[src/rtl/stepper_step_gen.sv]
// stepper_step_gen: turns move requests into timed step pulses, a direction
// line and a coil phase pattern for the pan stepper, and keeps a signed
// absolute position count for the tracking logic.
//
// Optional feature macro: HALF_STEP_EN
//   defined   -> 8-entry half-step coil sequence, 3-bit phase index
//   undefined -> 4-entry full-step coil sequence, 2-bit phase index
//
// Handshake: 'done' is a level-sensitive valid and 'ready' is the matching
// ready. A request {dir, val} transfers on a rising clock edge where
// ready=1, done=1, halt=0 and val!=0. A request with val=0 is consumed
// without effect. While ready=0, done is ignored and nothing is queued.
// halt wins over done on the same edge.
module stepper_step_gen #(
  parameter logic [15:0] STEP_PERIOD  = 16'd50000,
  parameter logic [15:0] PULSE_CYCLES = 16'd100,
  parameter logic [15:0] DIR_SETUP    = 16'd10
) (
  input  logic               clock,
  input  logic               reset,
  input  logic               dir,
  input  logic [7:0]         val,
  input  logic               done,
  input  logic               halt,
  output logic               ready,
  output logic               step,
  output logic               dir_out,
  output logic [3:0]         coils,
  output logic signed [15:0] position,
  output logic [7:0]         steps_left,
  output logic [1:0]         state_dbg
);

`ifdef HALF_STEP_EN
  localparam int PW = 3;
`else
  localparam int PW = 2;
`endif
  localparam logic [PW-1:0] PH_ONE = PW'(1);

  typedef enum logic [1:0] {
    IDLE   = 2'd0,
    SETTLE = 2'd1,
    PULSE  = 2'd2,
    GAP    = 2'd3
  } state_t;

  state_t        state;
  state_t        state_nxt;
  logic [15:0]   timer;
  logic [PW-1:0] phase;
  logic [PW-1:0] phase_nxt;
  logic [3:0]    coils_nxt;
  logic          ready_nxt;
  logic          step_nxt;
  logic          accept;
  logic          dir_change;
  logic          pulse_entry;

  // Coil pattern for a given phase index.
  function automatic logic [3:0] coil_lut(input logic [PW-1:0] p);
    logic [3:0] c;
    c = 4'b0000;
`ifdef HALF_STEP_EN
    case (p)
      3'd0:    c = 4'b0001;
      3'd1:    c = 4'b0011;
      3'd2:    c = 4'b0010;
      3'd3:    c = 4'b0110;
      3'd4:    c = 4'b0100;
      3'd5:    c = 4'b1100;
      3'd6:    c = 4'b1000;
      default: c = 4'b1001;
    endcase
`else
    case (p)
      2'd0:    c = 4'b0011;
      2'd1:    c = 4'b0110;
      2'd2:    c = 4'b1100;
      default: c = 4'b1001;
    endcase
`endif
    return c;
  endfunction

  assign accept     = (state == IDLE) && done && !halt && (val != 8'd0);
  assign dir_change = (dir != dir_out);
  assign state_dbg  = state;

  // State register.
  always_ff @(posedge clock or negedge reset) begin
    if (!reset) state <= IDLE;
    else        state <= state_nxt;
  end

  // Next-state logic; the timer counts cycles since SETTLE entry or since
  // the current step rise, so PULSE and GAP share one time base.
  always_comb begin
    state_nxt = state;
    if (halt) begin
      state_nxt = IDLE;
    end else begin
      case (state)
        IDLE:    if (accept) state_nxt = dir_change ? SETTLE : PULSE;
        SETTLE:  if (timer == DIR_SETUP - 16'd1) state_nxt = PULSE;
        PULSE:   if (timer == PULSE_CYCLES - 16'd1) state_nxt = GAP;
        GAP:     if (timer == STEP_PERIOD - 16'd1)
                   state_nxt = (steps_left != 8'd0) ? PULSE : IDLE;
        default: state_nxt = IDLE;
      endcase
    end
  end

  // Output decode: next values of the registered outputs and phase.
  always_comb begin
    pulse_entry = (state_nxt == PULSE) && (state != PULSE);
    phase_nxt   = phase;
    if (pulse_entry) phase_nxt = dir_out ? (phase + PH_ONE) : (phase - PH_ONE);
    coils_nxt   = coil_lut(phase_nxt);
    ready_nxt   = (state_nxt == IDLE);
    step_nxt    = (state_nxt == PULSE);
  end

  // Registered outputs, so no input reaches an output combinationally.
  always_ff @(posedge clock or negedge reset) begin
    if (!reset) begin
      ready <= 1'b1;
      step  <= 1'b0;
      coils <= coil_lut('0);
      phase <= '0;
    end else begin
      ready <= ready_nxt;
      step  <= step_nxt;
      coils <= coils_nxt;
      phase <= phase_nxt;
    end
  end

  // Datapath: timer, remaining steps, direction line and position.
  always_ff @(posedge clock or negedge reset) begin
    if (!reset) begin
      timer      <= 16'd0;
      steps_left <= 8'd0;
      dir_out    <= 1'b0;
      position   <= 16'sd0;
    end else begin
      if (pulse_entry || (state_nxt == IDLE) || (accept && dir_change))
        timer <= 16'd0;
      else
        timer <= timer + 16'd1;

      // A direct IDLE->PULSE accept latches val and spends one step at once.
      if (halt)
        steps_left <= 8'd0;
      else if (pulse_entry)
        steps_left <= ((state == IDLE) ? val : steps_left) - 8'd1;
      else if (accept)
        steps_left <= val;

      if (accept && dir_change) dir_out <= dir;

      if (pulse_entry)
        position <= dir_out ? (position + 16'sd1) : (position - 16'sd1);
    end
  end

endmodule

[config.mk]
export PLATFORM = ihp-sg13g2
export DESIGN_NAME = stepper_step_gen
export DESIGN_NICKNAME = d
export VERILOG_FILES = /design/src/rtl/stepper_step_gen.sv
export SDC_FILE = /design/constraint.sdc
export NUM_CORES = 1
export LEC_CHECK = 0
export ABC_CLOCK_PERIOD_IN_PS = 1600
export BUFFER_PORTS_ARGS = -buffer_cell sg13g2_buf_2
export CAP_MARGIN = 10
export CORE_ASPECT_RATIO = 0.9
export CORE_MARGIN = 24
export CORE_UTILIZATION = 44
export DETAILED_ROUTE_END_ITERATION = 8
export GPL_ROUTABILITY_DRIVEN = 0
export PLACE_DENSITY = 0.76
export SLEW_MARGIN = 5
export SYNTH_ARGS = -nofsm -noshare
export SYNTH_HDL_FRONTEND = slang
export SYNTH_SLANG_ARGS = --single-unit
[constraint.sdc]
create_clock -name clock -period 1.6 [get_ports clock]
set_input_delay 0.08 -clock clock [delete_from_list [all_inputs] [get_ports clock]]
set_output_delay 0.08 -clock clock [all_outputs]
set_load 0.02 [all_outputs]
[ihp-sg13g2_excerpts/config.mk]
# Excerpt of ihp-sg13g2/config.mk
# A value set with ?= is a default, which the design's own settings replace.
export DONT_USE_CELLS += \
sg13g2_lgcp_1 \
sg13g2_sighold \
sg13g2_slgcp_1 \
sg13g2_dfrbp_2
export IO_PLACER_V ?= Metal2
export IO_PLACER_H ?= Metal3
export CORE_MARGIN ?= 17.5
export PLACE_DENSITY ?= 0.65
export MIN_ROUTING_LAYER    ?= Metal2
export MAX_ROUTING_LAYER    ?= Metal5
[ihp-sg13g2_excerpts/tech.lef]
# Excerpt of ihp-sg13g2/lef/sg13g2_tech.lef
LAYER Metal1
  TYPE ROUTING ;
  DIRECTION HORIZONTAL ;
  PITCH 0.42 ;
  WIDTH 0.16 ;
END Metal1
LAYER Metal2
  TYPE ROUTING ;
  DIRECTION VERTICAL ;
  PITCH 0.48 ;
  WIDTH 0.20 ;
END Metal2
LAYER Metal3
  TYPE ROUTING ;
  DIRECTION HORIZONTAL ;
  PITCH 0.42 ;
  WIDTH 0.20 ;
END Metal3
LAYER Metal4
  TYPE ROUTING ;
  DIRECTION VERTICAL ;
  PITCH 0.48 ;
  WIDTH 0.20 ;
END Metal4
LAYER Metal5
  TYPE ROUTING ;
  DIRECTION HORIZONTAL ;
  PITCH 0.42 ;
  WIDTH 0.20 ;
END Metal5
# Excerpt of ihp-sg13g2/lef/sg13g2_stdcell.lef
SITE CoreSite
  CLASS CORE ;
  SIZE 0.48 BY 3.78 ;
END CoreSite
[ihp-sg13g2_excerpts/setRC.tcl]
# Excerpt of ihp-sg13g2/setRC.tcl
# kohm/um and pF/um, for estimates until the routed wires are extracted.
set_layer_rc -layer Metal2 -resistance 2.53519E-03 -capacitance 1.69121E-04
set_layer_rc -layer Metal3 -resistance 1.54329E-03 -capacitance 1.82832E-04
set_layer_rc -layer Metal4 -resistance 6.31424E-04 -capacitance 1.66454E-04
set_layer_rc -layer Metal5 -resistance 6.84051E-04 -capacitance 8.57431E-05
set_wire_rc -signal -resistance 2.07259E-03 -capacitance 1.73072E-04
set_wire_rc -clock -resistance 2.48603E-03 -capacitance 1.44812E-04
[ihp-sg13g2_excerpts/cells.lib]
/* Excerpt of the cell library that the flow read, with its values unchanged. Cells: for some kinds
   of gate, the type with the most instances after synthesis of the first run. It also covers part
   of the worst setup path after synthesis of the first run. Delay tables are given for some arcs of
   that path, cut to the rows and columns near its slews and loads. Of an arc's conditions, only
   those that set its delay on the path are kept. The other tables are samples, cut to their first
   index points. Other cells, attributes and tables are omitted. */
/* ihp-sg13g2/lib/sg13g2_stdcell_typ_1p20V_25C.lib */
library (sg13g2_stdcell_typ_1p20V_25C) {
  delay_model : table_lookup;
  capacitive_load_unit (1,pf);
  leakage_power_unit : "1pW";
  time_unit : "1ns";
  voltage_unit : "1V";
  input_threshold_pct_fall : 50;
  input_threshold_pct_rise : 50;
  nom_temperature : 25;
  nom_voltage : 1.2;
  output_threshold_pct_fall : 50;
  output_threshold_pct_rise : 50;
  slew_lower_threshold_pct_fall : 20;
  slew_lower_threshold_pct_rise : 20;
  slew_upper_threshold_pct_fall : 80;
  slew_upper_threshold_pct_rise : 80;
  operating_conditions (sg13g2_stdcell_typ_1p20V_25C) {
    process : 1;
    temperature : 25;
    voltage : 1.2;
  }
  lu_table_template (TIMING_DELAY_7x7ds1) {
    variable_1 : input_net_transition;
    variable_2 : total_output_net_capacitance;
  }
  power_lut_template (passive_POWER_7x1ds1) {
    variable_1 : input_transition_time;
  }
  cell (sg13g2_a21o_1) {
    area : 12.7008;
    pin (X) {
      direction : "output";
      function : "((A1*A2)+B1)";
      max_capacitance : 0.3;
      timing () {
        related_pin : "A1";
        timing_sense : positive_unate;
        timing_type : combinational;
        when : "!B1";
        cell_fall (TIMING_DELAY_7x7ds1) {
          index_1 ("0.0186, 0.0966");
          index_2 ("0.001, 0.0234, 0.039");
          values ( \
            "0.0920313, 0.15567, 0.191379", \
            "0.121914, 0.18623, 0.222115" \
          );
        }
      }
    }
    pin (A1) {
      direction : "input";
      capacitance : 0.00271758;
    }
    pin (A2) {
      direction : "input";
      capacitance : 0.00280734;
    }
    pin (B1) {
      direction : "input";
      capacitance : 0.00263163;
    }
  }
  cell (sg13g2_a21oi_1) {
    area : 9.072;
    cell_leakage_power : 114.477;
    pin (Y) {
      direction : "output";
      function : "!((A1*A2)+B1)";
      max_capacitance : 0.3;
    }
    pin (A1) {
      direction : "input";
      capacitance : 0.00301392;
    }
    pin (A2) {
      direction : "input";
      capacitance : 0.00304949;
    }
    pin (B1) {
      direction : "input";
      capacitance : 0.00287829;
    }
  }
  cell (sg13g2_buf_4) {
    area : 14.5152;
    pin (X) {
      direction : "output";
      function : "A";
      max_capacitance : 1.2;
      timing () {
        related_pin : "A";
        timing_sense : positive_unate;
        timing_type : combinational;
        cell_fall (TIMING_DELAY_7x7ds1) {
          index_1 ("0.0186, 0.0966");
          index_2 ("0.001, 0.0936, 0.156");
          values ( \
            "0.0624446, 0.126646, 0.162059", \
            "0.0998451, 0.165055, 0.200625" \
          );
        }
      }
    }
    pin (A) {
      direction : "input";
      capacitance : 0.00370215;
    }
  }
  cell (sg13g2_dfrbpq_1) {
    area : 48.9888;
    cell_leakage_power : 510.516;
    pin (Q) {
      direction : "output";
      function : "IQ";
      max_capacitance : 0.3;
      timing () {
        related_pin : "CLK";
        timing_sense : non_unate;
        timing_type : rising_edge;
        cell_fall (TIMING_DELAY_7x7ds1) {
          index_1 ("0.0186, 0.0966");
          index_2 ("0.0234, 0.039");
          values ( \
            "0.209118, 0.243731", \
            "0.246853, 0.281603" \
          );
        }
      }
    }
    pin (CLK) {
      direction : "input";
      capacitance : 0.00276968;
      internal_power () {
        rise_power (passive_POWER_7x1ds1) {
          index_1 ("0.0186, 0.0966, 0.174");
          values ( \
            "0.0110468, 0.0106605, 0.0106869" \
          );
        }
      }
    }
    pin (D) {
      direction : "input";
      capacitance : 0.00141962;
    }
    pin (RESET_B) {
      direction : "input";
      capacitance : 0.00508666;
    }
    ff (IQ,IQN) {
      clear : "RESET_B'";
      clocked_on : "CLK";
      next_state : "D";
    }
  }
  cell (sg13g2_nand2_1) {
    area : 7.2576;
    cell_leakage_power : 81.2456;
    pin (Y) {
      direction : "output";
      function : "!(A*B)";
      max_capacitance : 0.3;
    }
    pin (A) {
      direction : "input";
      capacitance : 0.00288593;
    }
    pin (B) {
      direction : "input";
      capacitance : 0.00297812;
    }
  }
  cell (sg13g2_nor2_1) {
    area : 7.2576;
    cell_leakage_power : 82.9235;
    pin (Y) {
      direction : "output";
      function : "!(A+B)";
      max_capacitance : 0.3;
    }
    pin (A) {
      direction : "input";
      capacitance : 0.00304068;
    }
    pin (B) {
      direction : "input";
      capacitance : 0.00291906;
    }
  }
  cell (sg13g2_nor4_2) {
    area : 21.7728;
    pin (Y) {
      direction : "output";
      function : "!(A+B+C+D)";
      max_capacitance : 0.6;
      timing () {
        related_pin : "C";
        timing_sense : negative_unate;
        timing_type : combinational;
        cell_rise (TIMING_DELAY_7x7ds1) {
          index_1 ("0.0186, 0.0966");
          index_2 ("0.001, 0.0468, 0.078");
          values ( \
            "0.0914896, 0.366506, 0.550948", \
            "0.115165, 0.392629, 0.577629" \
          );
        }
      }
    }
    pin (A) {
      direction : "input";
      capacitance : 0.00575888;
    }
    pin (B) {
      direction : "input";
      capacitance : 0.00571716;
    }
    pin (C) {
      direction : "input";
      capacitance : 0.00567206;
    }
    pin (D) {
      direction : "input";
      capacitance : 0.00553397;
    }
  }
  cell (sg13g2_or2_1) {
    area : 9.072;
    pin (X) {
      direction : "output";
      function : "(A+B)";
      max_capacitance : 0.3;
      timing () {
        related_pin : "A";
        timing_sense : positive_unate;
        timing_type : combinational;
        cell_fall (TIMING_DELAY_7x7ds1) {
          index_1 ("0.0186, 0.0966");
          index_2 ("0.001, 0.0234");
          values ( \
            "0.0927283, 0.157376", \
            "0.122088, 0.187558" \
          );
        }
      }
    }
    pin (A) {
      direction : "input";
      capacitance : 0.00246875;
    }
    pin (B) {
      direction : "input";
      capacitance : 0.00229712;
    }
  }
  cell (sg13g2_xnor2_1) {
    area : 14.5152;
    cell_leakage_power : 194.767;
    pin (Y) {
      direction : "output";
      function : "!(A^B)";
      max_capacitance : 0.3;
    }
    pin (A) {
      direction : "input";
      capacitance : 0.00562179;
    }
    pin (B) {
      direction : "input";
      capacitance : 0.00508831;
    }
  }
}
Cells and area after synthesis of the first run, for the excerpt's cell types.
Cells by type: dfrbpq_1 (number 50, area 2449.4 um2); xnor2_1 (number 30, area 435.5 um2); nor2_1 (number 28, area 203.2 um2); nand2_1 (number 27, area 196.0 um2); a21oi_1 (number 16, area 145.2 um2); or2_1 (number 6, area 54.4 um2); buf_4 (number 4, area 58.1 um2); nor4_2 (number 2, area 43.5 um2); a21o_1 (number 1, area 12.7 um2); other types (24) (number 145, area 1629.2 um2); all cells (number 309, area 5227.1 um2).

Cell delays on the worst setup path before layout of the first run. OpenSTA, ideal clock, no wires.

Path kind: register -> register. Clock arrival at the launching flip-flop: 0.0000 ns.

Arcs: dfrbpq_1 (arc CLK->Q, edge in and out rise->fall, slew at the input 0.0000 ns, load 0.0236 pF, cell delay 0.2004 ns, arrival at the output 0.2004 ns); buf_4 (arc A->X, edge in and out fall->fall, slew at the input 0.0791 ns, load 0.0264 pF, cell delay 0.1093 ns, arrival at the output 0.3097 ns); or2_1 (arc A->X, edge in and out fall->fall, slew at the input 0.0366 ns, load 0.0036 pF, cell delay 0.1069 ns, arrival at the output 0.4166 ns); buf_4 (arc A->X, edge in and out fall->fall, slew at the input 0.0299 ns, load 0.0426 pF, cell delay 0.0968 ns, arrival at the output 0.5134 ns); nor3_2 (arc C->Y, edge in and out fall->rise, slew at the input 0.0469 ns, load 0.0124 pF, cell delay 0.1069 ns, arrival at the output 0.6203 ns); nand3_1 (arc C->Y, edge in and out rise->fall, slew at the input 0.1162 ns, load 0.0027 pF, cell delay 0.0982 ns, arrival at the output 0.7185 ns); a21o_1 (arc A1->X, edge in and out fall->fall, slew at the input 0.0634 ns, load 0.0088 pF, cell delay 0.1316 ns, arrival at the output 0.8501 ns); a221oi_1 (arc A1->Y, edge in and out fall->rise, slew at the input 0.0445 ns, load 0.0074 pF, cell delay 0.1734 ns, arrival at the output 1.0234 ns); nand2_2 (arc B->Y, edge in and out rise->fall, slew at the input 0.1640 ns, load 0.0168 pF, cell delay 0.1134 ns, arrival at the output 1.1369 ns); buf_8 (arc A->X, edge in and out fall->fall, slew at the input 0.0763 ns, load 0.0478 pF, cell delay 0.1072 ns, arrival at the output 1.2441 ns); nor4_2 (arc C->Y, edge in and out fall->rise, slew at the input 0.0350 ns, load 0.0025 pF, cell delay 0.1054 ns, arrival at the output 1.3495 ns); or4_1 (arc D->X, edge in and out rise->rise, slew at the input 0.0900 ns, load 0.0014 pF, cell delay 0.0926 ns, arrival at the output 1.4422 ns).

Arrival: 1.4422 ns. Data required time: 1.4836 ns. Setup slack: 0.0414 ns.

==> flow_summary.ini, run 1 <==
[route]
drtIter0Drc = 227
ant_nets = 0
metal3_length_um = 4180
drcViolationCount = 0
wire_per_inst_um = 24.6
wl_um = 10200
metal2_length_um = 5570
vias_per_cell = 6.16
drt_pass1_iterations = 4
dr_wl_metal4_um = 419
highest_layer = Metal5
vias = 2550

[critical_path]
ff2ff_path_depth = 10
criticalPathCategory = reg -> reg
r2r_start = timer[13]$_DFF_PN0_
worstPathArrival_ns = 1.73
worstPathRequired_ns = 1.71
crit_start = timer[13]$_DFF_PN0_
endpoint_kind = flop
rrSetupSlack_ns = -0.02
startpoint_type = flop
cp_max_fo = 7
r2r-end = position[4]$_DFFE_PN0P_

[run_status]
violations = negative setup slack
run_status = complete, but fails checks

[place]
post-dp-hpwl_um = 7820
place_ws_ns = -0.0388
dpl_cell_area_sq_um = 5810
dpl.cell_count = 385
numPortBuffers = 45

[floorplan]
die_y_um = 151
fp.dieW_um = 163
io_pins = 46
initial_core_util_pct = 46.4
core_area_sq_um = 11300
dieArea_sq_um = 24700
placementRows = 26
taps = 0

[synth]
yosys_most_used_dff = dfrbpq_1
ys_warn_count = 1
ys_seq_elements = 50
avgSynthCellArea_sq_um = 16.9
synthesis.nets = 322
syn_inst = 309
synth.cell_area_sq_um = 5230
synth_cell_type_count = 33
synth.yosys.seq_area_share_pct = 46.9

[timing]
tightest_slew_ns = 0.396
fmax_mhz = 617
drv_fanout = 0
setup_tns_ns = -0.0397
period_minus_slack_ns = 1.62
setup_viol = 4
finalMaxSlewViolations = 0
hold_violations = 0
fin_ws_ns = -0.0197
rsz0062_at_grt = true
maxSlewHeadroom_pct = 84.2
worst_clock_skew_ns = 0.00653
fin_crit_sh_pct = 101

[power_and_ir_drop]
pwr-share-clk_pct = 12.4
pwr-share-seq_pct = 57.4
p_sw_share_pct = 29.0
cellPowerDensity_nw_per_um2 = 644
power_uw = 4080
netSwitchingPower_uw = 1180
ir_drop_mv = 7.64
pwr-share-comb_pct = 30.3
internal_power_uw = 2900
p_leak_uw = 0.341

[clocking]
tritoncts = done
cts_root_buf = buf_4
cts.reportedPaths.clkPinSlew_ns = 0.05
h-tree-depth = 3
clock_path_buffers = 2
clock_latency_ns = 0.24
cts_buffers = 9
clkSinkCount = 50

[cells_and_area]
fin_cells = 414
final_layout_size_suffix_gt1_share_pct = 25.6
areaGrowthSynthToFinish_pct = 21.2
design_area_sq_um = 6340
fin_nets = 423
n_fill_cell = 624
diodes = 0

[global_route]
antenna_found_initial = 0
track_usage_pct = 5.63
grt_pass1_vias = 2571
grt_max_degree = 9
grt_overflow = 0
grt_first_pass_wirelength_um = 16200

[worst_hold_path]
min_to = dir_out$_DFFE_PN0P_
min_path_type = in -> reg
min_from = dir
worstHoldPathCells = 2

[job]
drv_cap = 0
what timing repair did:
item                                    in CTS  in global routing
endpoints found under the setup margin      24                 45
endpoints found under the hold margin        0                  1
pin swaps                                    4                 15
hold buffers                                 0                  1
resized for setup                            5                 41
gates cloned                                 0                  0
setup buffers                                4                  9
worst max-delay path, cell delays in order, from the launching register on:
cell      delay (ns)
dfrbpq_1        0.18
or4_1           0.22
nor4_2          0.11
and3_1          0.18
buf_2           0.10
nor2b_2         0.03
a221oi_1        0.19
nand2_2         0.16
buf_8           0.12
a21oi_2         0.07
xor2_1          0.12
layout by cell type (no fill, tap or decap), types with 6 or more instances in the layout:
cell type / instances
dfrbpq_1: 47
buf_4: 10
inv_1: 19
buf_2: 49
nand2_2: 6
a221oi_1: 6
a21oi_1: 13
nor2_1: 16
nand3_1: 16
buf_8: 8
xnor2_1: 30
nor4_1: 10
mux2_1: 7
or2_1: 6
nor2_2: 12
buf_1: 43
nand2_1: 22
xor2_1: 16
o21ai_1: 12
a21oi_2: 9
nor2b_1: 6
routing by layer:
| metal | track usage (%) | up-vias |
|---|---|---|
| Metal5 | 0 | - |
| Metal4 | 0 | 8 |
| Metal3 | 8.56 | 77 |
| Metal2 | 14.6 | 1150 |
| Metal1 | - | 1315 |
registers in the layout, summed over array words and instances, names as in the netlist:
name        cells
step            1
dir_out         1
state_dbg       2
phase           1
steps_left      8
timer          16
position       16
ready           1
coils           4
layout make-up:
type / count / area, sq um / share of cell area (%)
inverter: 13 / 70.8 / 1.12
sequential: 50 / 2450 / 38.7
timing repair buffer: 102 / 976 / 15.4
clock buffer: 9 / 131 / 2.06
clock inverter: 6 / 32.7 / 0.515
multi-input combinational: 234 / 2670 / 42.2
cell usage after synthesis, drive strengths merged (4+ instances only):
cell type,n,area [sq um]
a21oi,22,232
a221oi,6,87.1
a22oi,4,43.4
and2,4,36.3
and3,5,63.5
buf,12,152
dfrbpq,50,2450
inv,13,70.8
mux2,7,127
nand2,28,207
nand2b,4,36.3
nand3,16,145
nand4,4,43.5
nor2,28,203
nor2b,7,63.5
nor3,8,87.1
nor4,14,174
o21ai,12,109
or2,6,54.4
or3,4,50.8
xnor2,30,435
xor2,16,232
power groups by stage:
stage,Sequential [uW],Clock [uW],Combinational [uW]
5_1_grt,2380,573,1350
3_3_place_gp,2350,0,1140
3_5_place_dp,2360,0,1160
4_1_cts,2340,518,1170
6_report,2340,505,1230
2_1_floorplan,2490,0,574
stage by stage:
stage / hold slack, ns / utilization [%]
after floorplan: 0.139 / -
after global placement: 0.258 / 51.5
after detailed placement: 0.257 / 51.5
after CTS: 0.000338 / 53.5
after global routing: 0.0294 / 56.2
final: 0.0607 / 56.2
cell families (layout without fill, tap and decap cells):
| family | Yosys count | in the layout | synth area share [%] |
|---|---|---|---|
| DFF | 50 | 50 | 46.9 |
| and+or+nand+nor | 136 | 136 | 24.4 |
| xor gates and xnor gates | 46 | 46 | 12.8 |
| buffers and inverters | 25 | 130 | 4.27 |
| muxes | 7 | 7 | 2.43 |
| AOI/OAI and AO/OA | 45 | 45 | 9.26 |
how the worst max path moves through the flow:
stage / to / cells past startpoint
4_1_cts: position[4]$_DFFE_PN0P_ / 10
5_1_grt: steps_left[6]$_DFFE_PN0P_ / 9
3_5_place_dp: steps_left[6]$_DFFE_PN0P_ / 9
2_1_floorplan: steps_left[6]$_DFFE_PN0P_ / 11
3_3_place_gp: position[6]$_DFFE_PN0P_ / 9
6_report: position[4]$_DFFE_PN0P_ / 10
No activity file was read; power rests on OpenSTA's default activity.
==> run 2: changes to the inputs <==
==> constraint.sdc (replaced) <==
create_clock -name clock -period 1.6 [get_ports clock]
set_input_delay 0.32 -clock clock [delete_from_list [all_inputs] [get_ports clock]]
set_output_delay 0.32 -clock clock [all_outputs]
set_load 0.02 [all_outputs]
==> run 2 against run 1 <==
The run still ends with negative setup slack unresolved. Sequential share of layout area is 0.073 points lower. Cell count increased by 5.6%. Worst setup slack worse by 0.081 ns. Hold slack better by 0.19 ns. Combinational power fell by 5%. Critical path depth stayed put. Clock power barely moved. Non-clock buffer count is 23 higher. Largest cell class unchanged.
==> flow_summary.ini, run 2 (same netlist as run 1, synthesis figures left out) <==
[cells_and_area]
final_common_cell = buf_1
fin_util_pct = 56.3
final_layout_size_suffix_gt1_share_pct = 20.1
layout_common_cells = 66 x buf_1, 53 x buf_2, 48 x dfrbpq_1, 30 x xnor2_1, 28 x nor2_1
areaGrowthSynthToFinish_pct = 21.3
fin_nets = 446
fin_cells = 437
n_fill_cell = 632
reg_top3 = position: 16 flops, timer: 16 flops, steps_left: 8 flops
diodes = 0

[worst_hold_path]
worstHoldPathCells = 2
min_path_type = in -> reg
min_to = state_dbg[0]$_DFF_PN0_
min_from = halt

[timing]
hold-worst-slack_ns = 0.248
tightest_slew_ns = 0.347
setup_viol = 42
rsz0062_at_grt = true
period_minus_slack_ns = 1.70
fmax_mhz = 588
finalMaxSlewViolations = 0
drv_fanout = 0
hold_violations = 0
fin_ws_ns = -0.100
fin_crit_sh_pct = 106
worst_clock_skew_ns = 0.00805
maxSlewHeadroom_pct = 86.2

[route]
drcViolationCount = 0
drt_pass1_iterations = 4
dr_wl_metal4_um = 192
metal2_length_um = 5540
wire_per_inst_um = 22.8
wl_um = 9970
drtIter0Drc = 226
vias = 2532
ant_nets = 0
vias_per_cell = 5.79
metal3_length_um = 4230

[floorplan]
die_y_um = 151
dieArea_sq_um = 24700
placementRows = 26
taps = 0
initial_core_util_pct = 46.4
core_area_sq_um = 11300
io_pins = 46
fp.dieW_um = 163

[critical_path]
r2r_start = timer[10]$_DFF_PN0_
startpoint_type = flop
criticalPathCategory = reg -> reg
worstPathRequired_ns = 1.72
worstPathArrival_ns = 1.82
rrSetupSlack_ns = -0.10
endpoint_kind = flop
cp_max_fo = 4
ff2ff_path_depth = 10
r2r-end = steps_left[6]$_DFFE_PN0P_

[clocking]
tritoncts = done
cts_buffers = 9
cts_root_buf = buf_4
cts_hold_buf = 0
clock_latency_ns = 0.24
clock_path_buffers = 2
h-tree-depth = 3
cts.reportedPaths.clkPinSlew_ns = 0.05
clkSinkCount = 50

[place]
place_ws_ns = -0.112
dpl.cell_count = 409
post-dp-hpwl_um = 7830
numPortBuffers = 45

[global_route]
grt_pass1_vias = 2694
grt_max_degree = 9
grt_first_pass_wirelength_um = 16700
grt_overflow = 0
track_usage_pct = 5.74
antenna_found_initial = 0

[power_and_ir_drop]
p_leak_uw = 0.338
cellPowerDensity_nw_per_um2 = 635
ir_drop_mv = 9.13

[job]
drv_cap = 0

[run_status]
violations = negative setup slack
run_status = complete, but fails checks
-- run 2: cell count changes in the layout (fill, tap and decap cells not counted), moves of 2 or more --
cell / change
nor2_2: -12
buf_8: -6
buf_2: +4
nor2_1: +12
buf_1: +23
nand2_2: -2
nand2_1: +2
buf_4: +3
-- run 2: worst max-delay path, cell delays in order, from the launching register on --
cell and delay (ns):
dfrbpq_1 0.19, or4_1 0.25, nor4_2 0.15, and3_1 0.18, buf_2 0.10, nor2b_2 0.04, a221oi_1 0.18, nand2_2 0.12
buf_2 0.11, and3_1 0.08, or4_1 0.19
-- run 2: cell type report --
class	instances	area (sq um)	area share (%)
multi-input combinational	234	2590	40.8
sequential	50	2450	38.7
timing repair buffer	125	1070	16.8
clock buffer	9	131	2.06
inverter	13	70.8	1.12
clock inverter	6	32.7	0.515
-- run 2: worst max-delay path by stage --
stage,startpoint,end,slack (ns),depth (start not counted)
3_3_place_gp,val[1],position[10]$_DFFE_PN0P_,-0.05,10
2_1_floorplan,state_dbg[0]$_DFF_PN0_,steps_left[6]$_DFFE_PN0P_,0.04,11
4_1_cts,timer[12]$_DFF_PN0_,position[10]$_DFFE_PN0P_,-0.02,10
6_report,timer[10]$_DFF_PN0_,steps_left[6]$_DFFE_PN0P_,-0.10,10
3_5_place_dp,val[1],position[15]$_DFFE_PN0P_,-0.11,10
5_1_grt,timer[13]$_DFF_PN0_,steps_left[6]$_DFFE_PN0P_,-0.22,10
-- run 2: timing repair --
item                       in CTS  in global routing
pin swaps                       4                  8
setup buffers                   8                  5
setup endpoints to repair      41                 45
gates cloned                    0                  0
gates resized for setup        10                  9
-- run 2: layer usage --
layer,global-route usage (%),up-vias,part of all wire (%)
Metal4,0.0714,0,1.9
Metal5,0,-,0
Metal2,14.6,1123,56
Metal3,8.88,48,42
Metal1,-,1361,-
-- run 2: through the flow --
| stage | power [uW] | area, sq um | TNS, ns |
|---|---|---|---|
| CTS | 4050 | 6280 | -0.125 |
| global placement | 3490 | 6010 | -0.722 |
| finish | 4030 | 6340 | -2.12 |
| detailed placement | 3530 | 6010 | -2.19 |
| floorplan | 3060 | 5230 | 0 |
| global route | 4260 | 6340 | -7.73 |
-- run 2: where the power goes --
part	switching [uW]	total, uW	internal [uW]
Combinational	650	1170	515
Clock	285	504	219
Sequential	221	2360	2140
Total	1160	4030	2870
==> run 3: changes to the inputs <==
--- a/config.mk
+++ b/config.mk
@@ -13,7 +13,7 @@
 export CORE_UTILIZATION = 44
 export DETAILED_ROUTE_END_ITERATION = 8
 export GPL_ROUTABILITY_DRIVEN = 0
-export PLACE_DENSITY = 0.76
+export PLACE_DENSITY_LB_ADDON = 0.12
 export SLEW_MARGIN = 5
 export SYNTH_ARGS = -nofsm -noshare
 export SYNTH_HDL_FRONTEND = slang
==> run 3 against run 2 <==
The flow still finishes with violations (negative setup slack). Register-to-register slack about the same. Core utilization up 2.8 points. Clock power grew 1%. Sequential share of layout area down 1.9 points. Die area did not move. Power rose by 3.4%. Clock-buffer cell count stayed put. Clock skew increased by 0.0017 ns. Largest cell class unchanged.
==> flow_summary.ini, run 3 (same netlist as run 1, synthesis figures left out) <==
[run_status]
run_status = complete, but fails checks
violations = negative setup slack

[critical_path]
cp_max_fo = 6
r2r-end = timer[5]$_DFF_PN0_
critical-path-max-stage-delay_ns = 0.25
criticalPathCategory = reg -> reg
endpoint_kind = flop
startpoint_type = flop
cp_top_family = simple AND/OR/NAND/NOR gates
path_cells = or4_1, nor4_2, buf_2, buf_1, a21oi_1, a21oi_2, a221oi_1, nand2_2, nand3_1, buf_8, buf_16, nor2_2
rrSetupSlack_ns = -0.11
slowest_stage = or4_1
r2r_start = timer[10]$_DFF_PN0_
worstPathRequired_ns = 1.71
worstPathArrival_ns = 1.82
ff2ff_path_depth = 12
crit_buf_inv = 4

[global_route]
use_metal2_pct = 14.0
grt_overflow = 0
antenna_found_initial = 0
grt_pass1_vias = 2772
track_usage_pct = 6.07
grt_use_metal3_pct = 10.5
grt_busiest_layer = Metal2
grt_max_degree = 9
metal4_usage_pct = 0
grt_first_pass_wirelength_um = 17400

[route]
ant_nets = 0
vias = 2607
drt_pass1_iterations = 4
drtIter0Drc = 164
wl_um = 10800
metal2_length_um = 5410
metal3_length_um = 5030
dr_wl_metal4_um = 297
vias_per_cell = 5.93
wire_per_inst_um = 24.4
drcViolationCount = 0

[floorplan]
taps = 0
initial_core_util_pct = 46.4
io_pins = 46
core_area_sq_um = 11300
dieArea_sq_um = 24700
fp.dieW_um = 163
die_y_um = 151
placementRows = 26

[cells_and_area]
design_area_sq_um = 6650
fin_nets = 449
multi_input_area_sq_um = 2650
n_fill_cell = 628
final-seq-area_sq_um = 2450
diodes = 0
final_layout_size_suffix_gt1_share_pct = 24.3
layout_common_cells = 66 x buf_1, 50 x dfrbpq_1, 49 x buf_2, 30 x xnor2_1, 21 x nand2_1
final_common_cell = buf_1
areaGrowthSynthToFinish_pct = 27.3
reg_top3 = position: 16 flops, timer: 16 flops, steps_left: 8 flops
fin_util_pct = 59.0

[clocking]
cts_root_buf = buf_4
h-tree-depth = 3
clkSinkCount = 50
cts_buffers = 9
clock_latency_ns = 0.24
tritoncts = done
cts.reportedPaths.clkPinSlew_ns = 0.05
clock_path_buffers = 2

[timing]
drv_fanout = 0
fin_ws_ns = -0.108
hold_violations = 0
fmax_mhz = 585
maxSlewHeadroom_pct = 87.3
rsz0062_at_grt = true
tightest_slew_ns = 0.319
finalMaxSlewViolations = 0
period_minus_slack_ns = 1.71
fin_crit_sh_pct = 107
worst_clock_skew_ns = 0.00972
hold-worst-slack_ns = 0.246
setup_viol = 41

[job]
drv_cap = 0

[place]
post-dp-hpwl_um = 8210
numPortBuffers = 45
place_ws_ns = -0.0833
dpl_cell_area_sq_um = 6080

[worst_hold_path]
min_to = state_dbg[0]$_DFF_PN0_
worstHoldPathCells = 2
min_path_type = in -> reg
min_from = halt

[power_and_ir_drop]
p_leak_uw = 0.324
cellPowerDensity_nw_per_um2 = 626
ir_drop_mv = 8.61
-- run 3: changes by cell type in the layout (fill, tap and decap cells not counted), sizes merged --
cell  previous run  this run
buf            134       137
-- run 3: cell type report --
| type | count | share of cell area, % |
|---|---|---|
| repair buffers | 128 | 19.8 |
| clock inverters | 6 | 0.491 |
| multi-input cells | 234 | 39.9 |
| clock buffers | 9 | 1.96 |
| flip-flops and latches | 50 | 36.8 |
| inverters | 13 | 1.06 |
-- run 3: worst register-to-register path, delay by kind of cell (launching register included) --
kind,cells,stage delay [ns]
simple gates,5,0.71
buf+inv,4,0.40
compound gates,3,0.28
flops,1,0.18
-- run 3: through the flow --
step / instances / TNS [ns] / power [uW]
2_1_floorplan: 309 / 0 / 3060
3_3_place_gp: 414 / -0.200 / 3550
3_5_place_dp: 414 / -1.72 / 3560
4_1_cts: 435 / -0.941 / 4100
5_1_grt: 440 / -7.26 / 4400
6_report: 440 / -2.88 / 4160
-- run 3: worst max path at each step --
stage | from | endpoint | slack [ns] | cells past startpoint
floorplan | state_dbg[0]$_DFF_PN0_ | steps_left[6]$_DFFE_PN0P_ | 0.04 | 11
global placement | val[2] | coils[0]$_DFF_PN1_ | -0.03 | 9
detailed placement | timer[13]$_DFF_PN0_ | position[6]$_DFFE_PN0P_ | -0.08 | 10
CTS | timer[13]$_DFF_PN0_ | coils[2]$_DFF_PN0_ | -0.08 | 9
global route | timer[10]$_DFF_PN0_ | steps_left[6]$_DFFE_PN0P_ | -0.21 | 10
finish | timer[10]$_DFF_PN0_ | timer[5]$_DFF_PN0_ | -0.11 | 12
-- run 3: layer usage --
| metal | vias to the layer above | share of wire [%] |
|---|---|---|
| Metal2 | 1175 | 50 |
| Metal1 | 1371 | - |
| Metal3 | 59 | 47 |
| Metal4 | 2 | 2.8 |
| Metal5 | - | 0.093 |
-- run 3: report_power, final --
| group | switching (uW) | total (uW) | internal (uW) |
|---|---|---|---|
| Clock | 292 | 511 | 219 |
| Sequential | 203 | 2340 | 2130 |
| Combinational | 698 | 1320 | 617 |
-- run 3: repair_timing --
item | 4_1_cts | 5_1_grt
pin swaps | 14 | 9
setup endpoints to repair | 37 | 45
setup buffers | 6 | 6
resized for setup | 20 | 27
hold buffers | 0 | 0
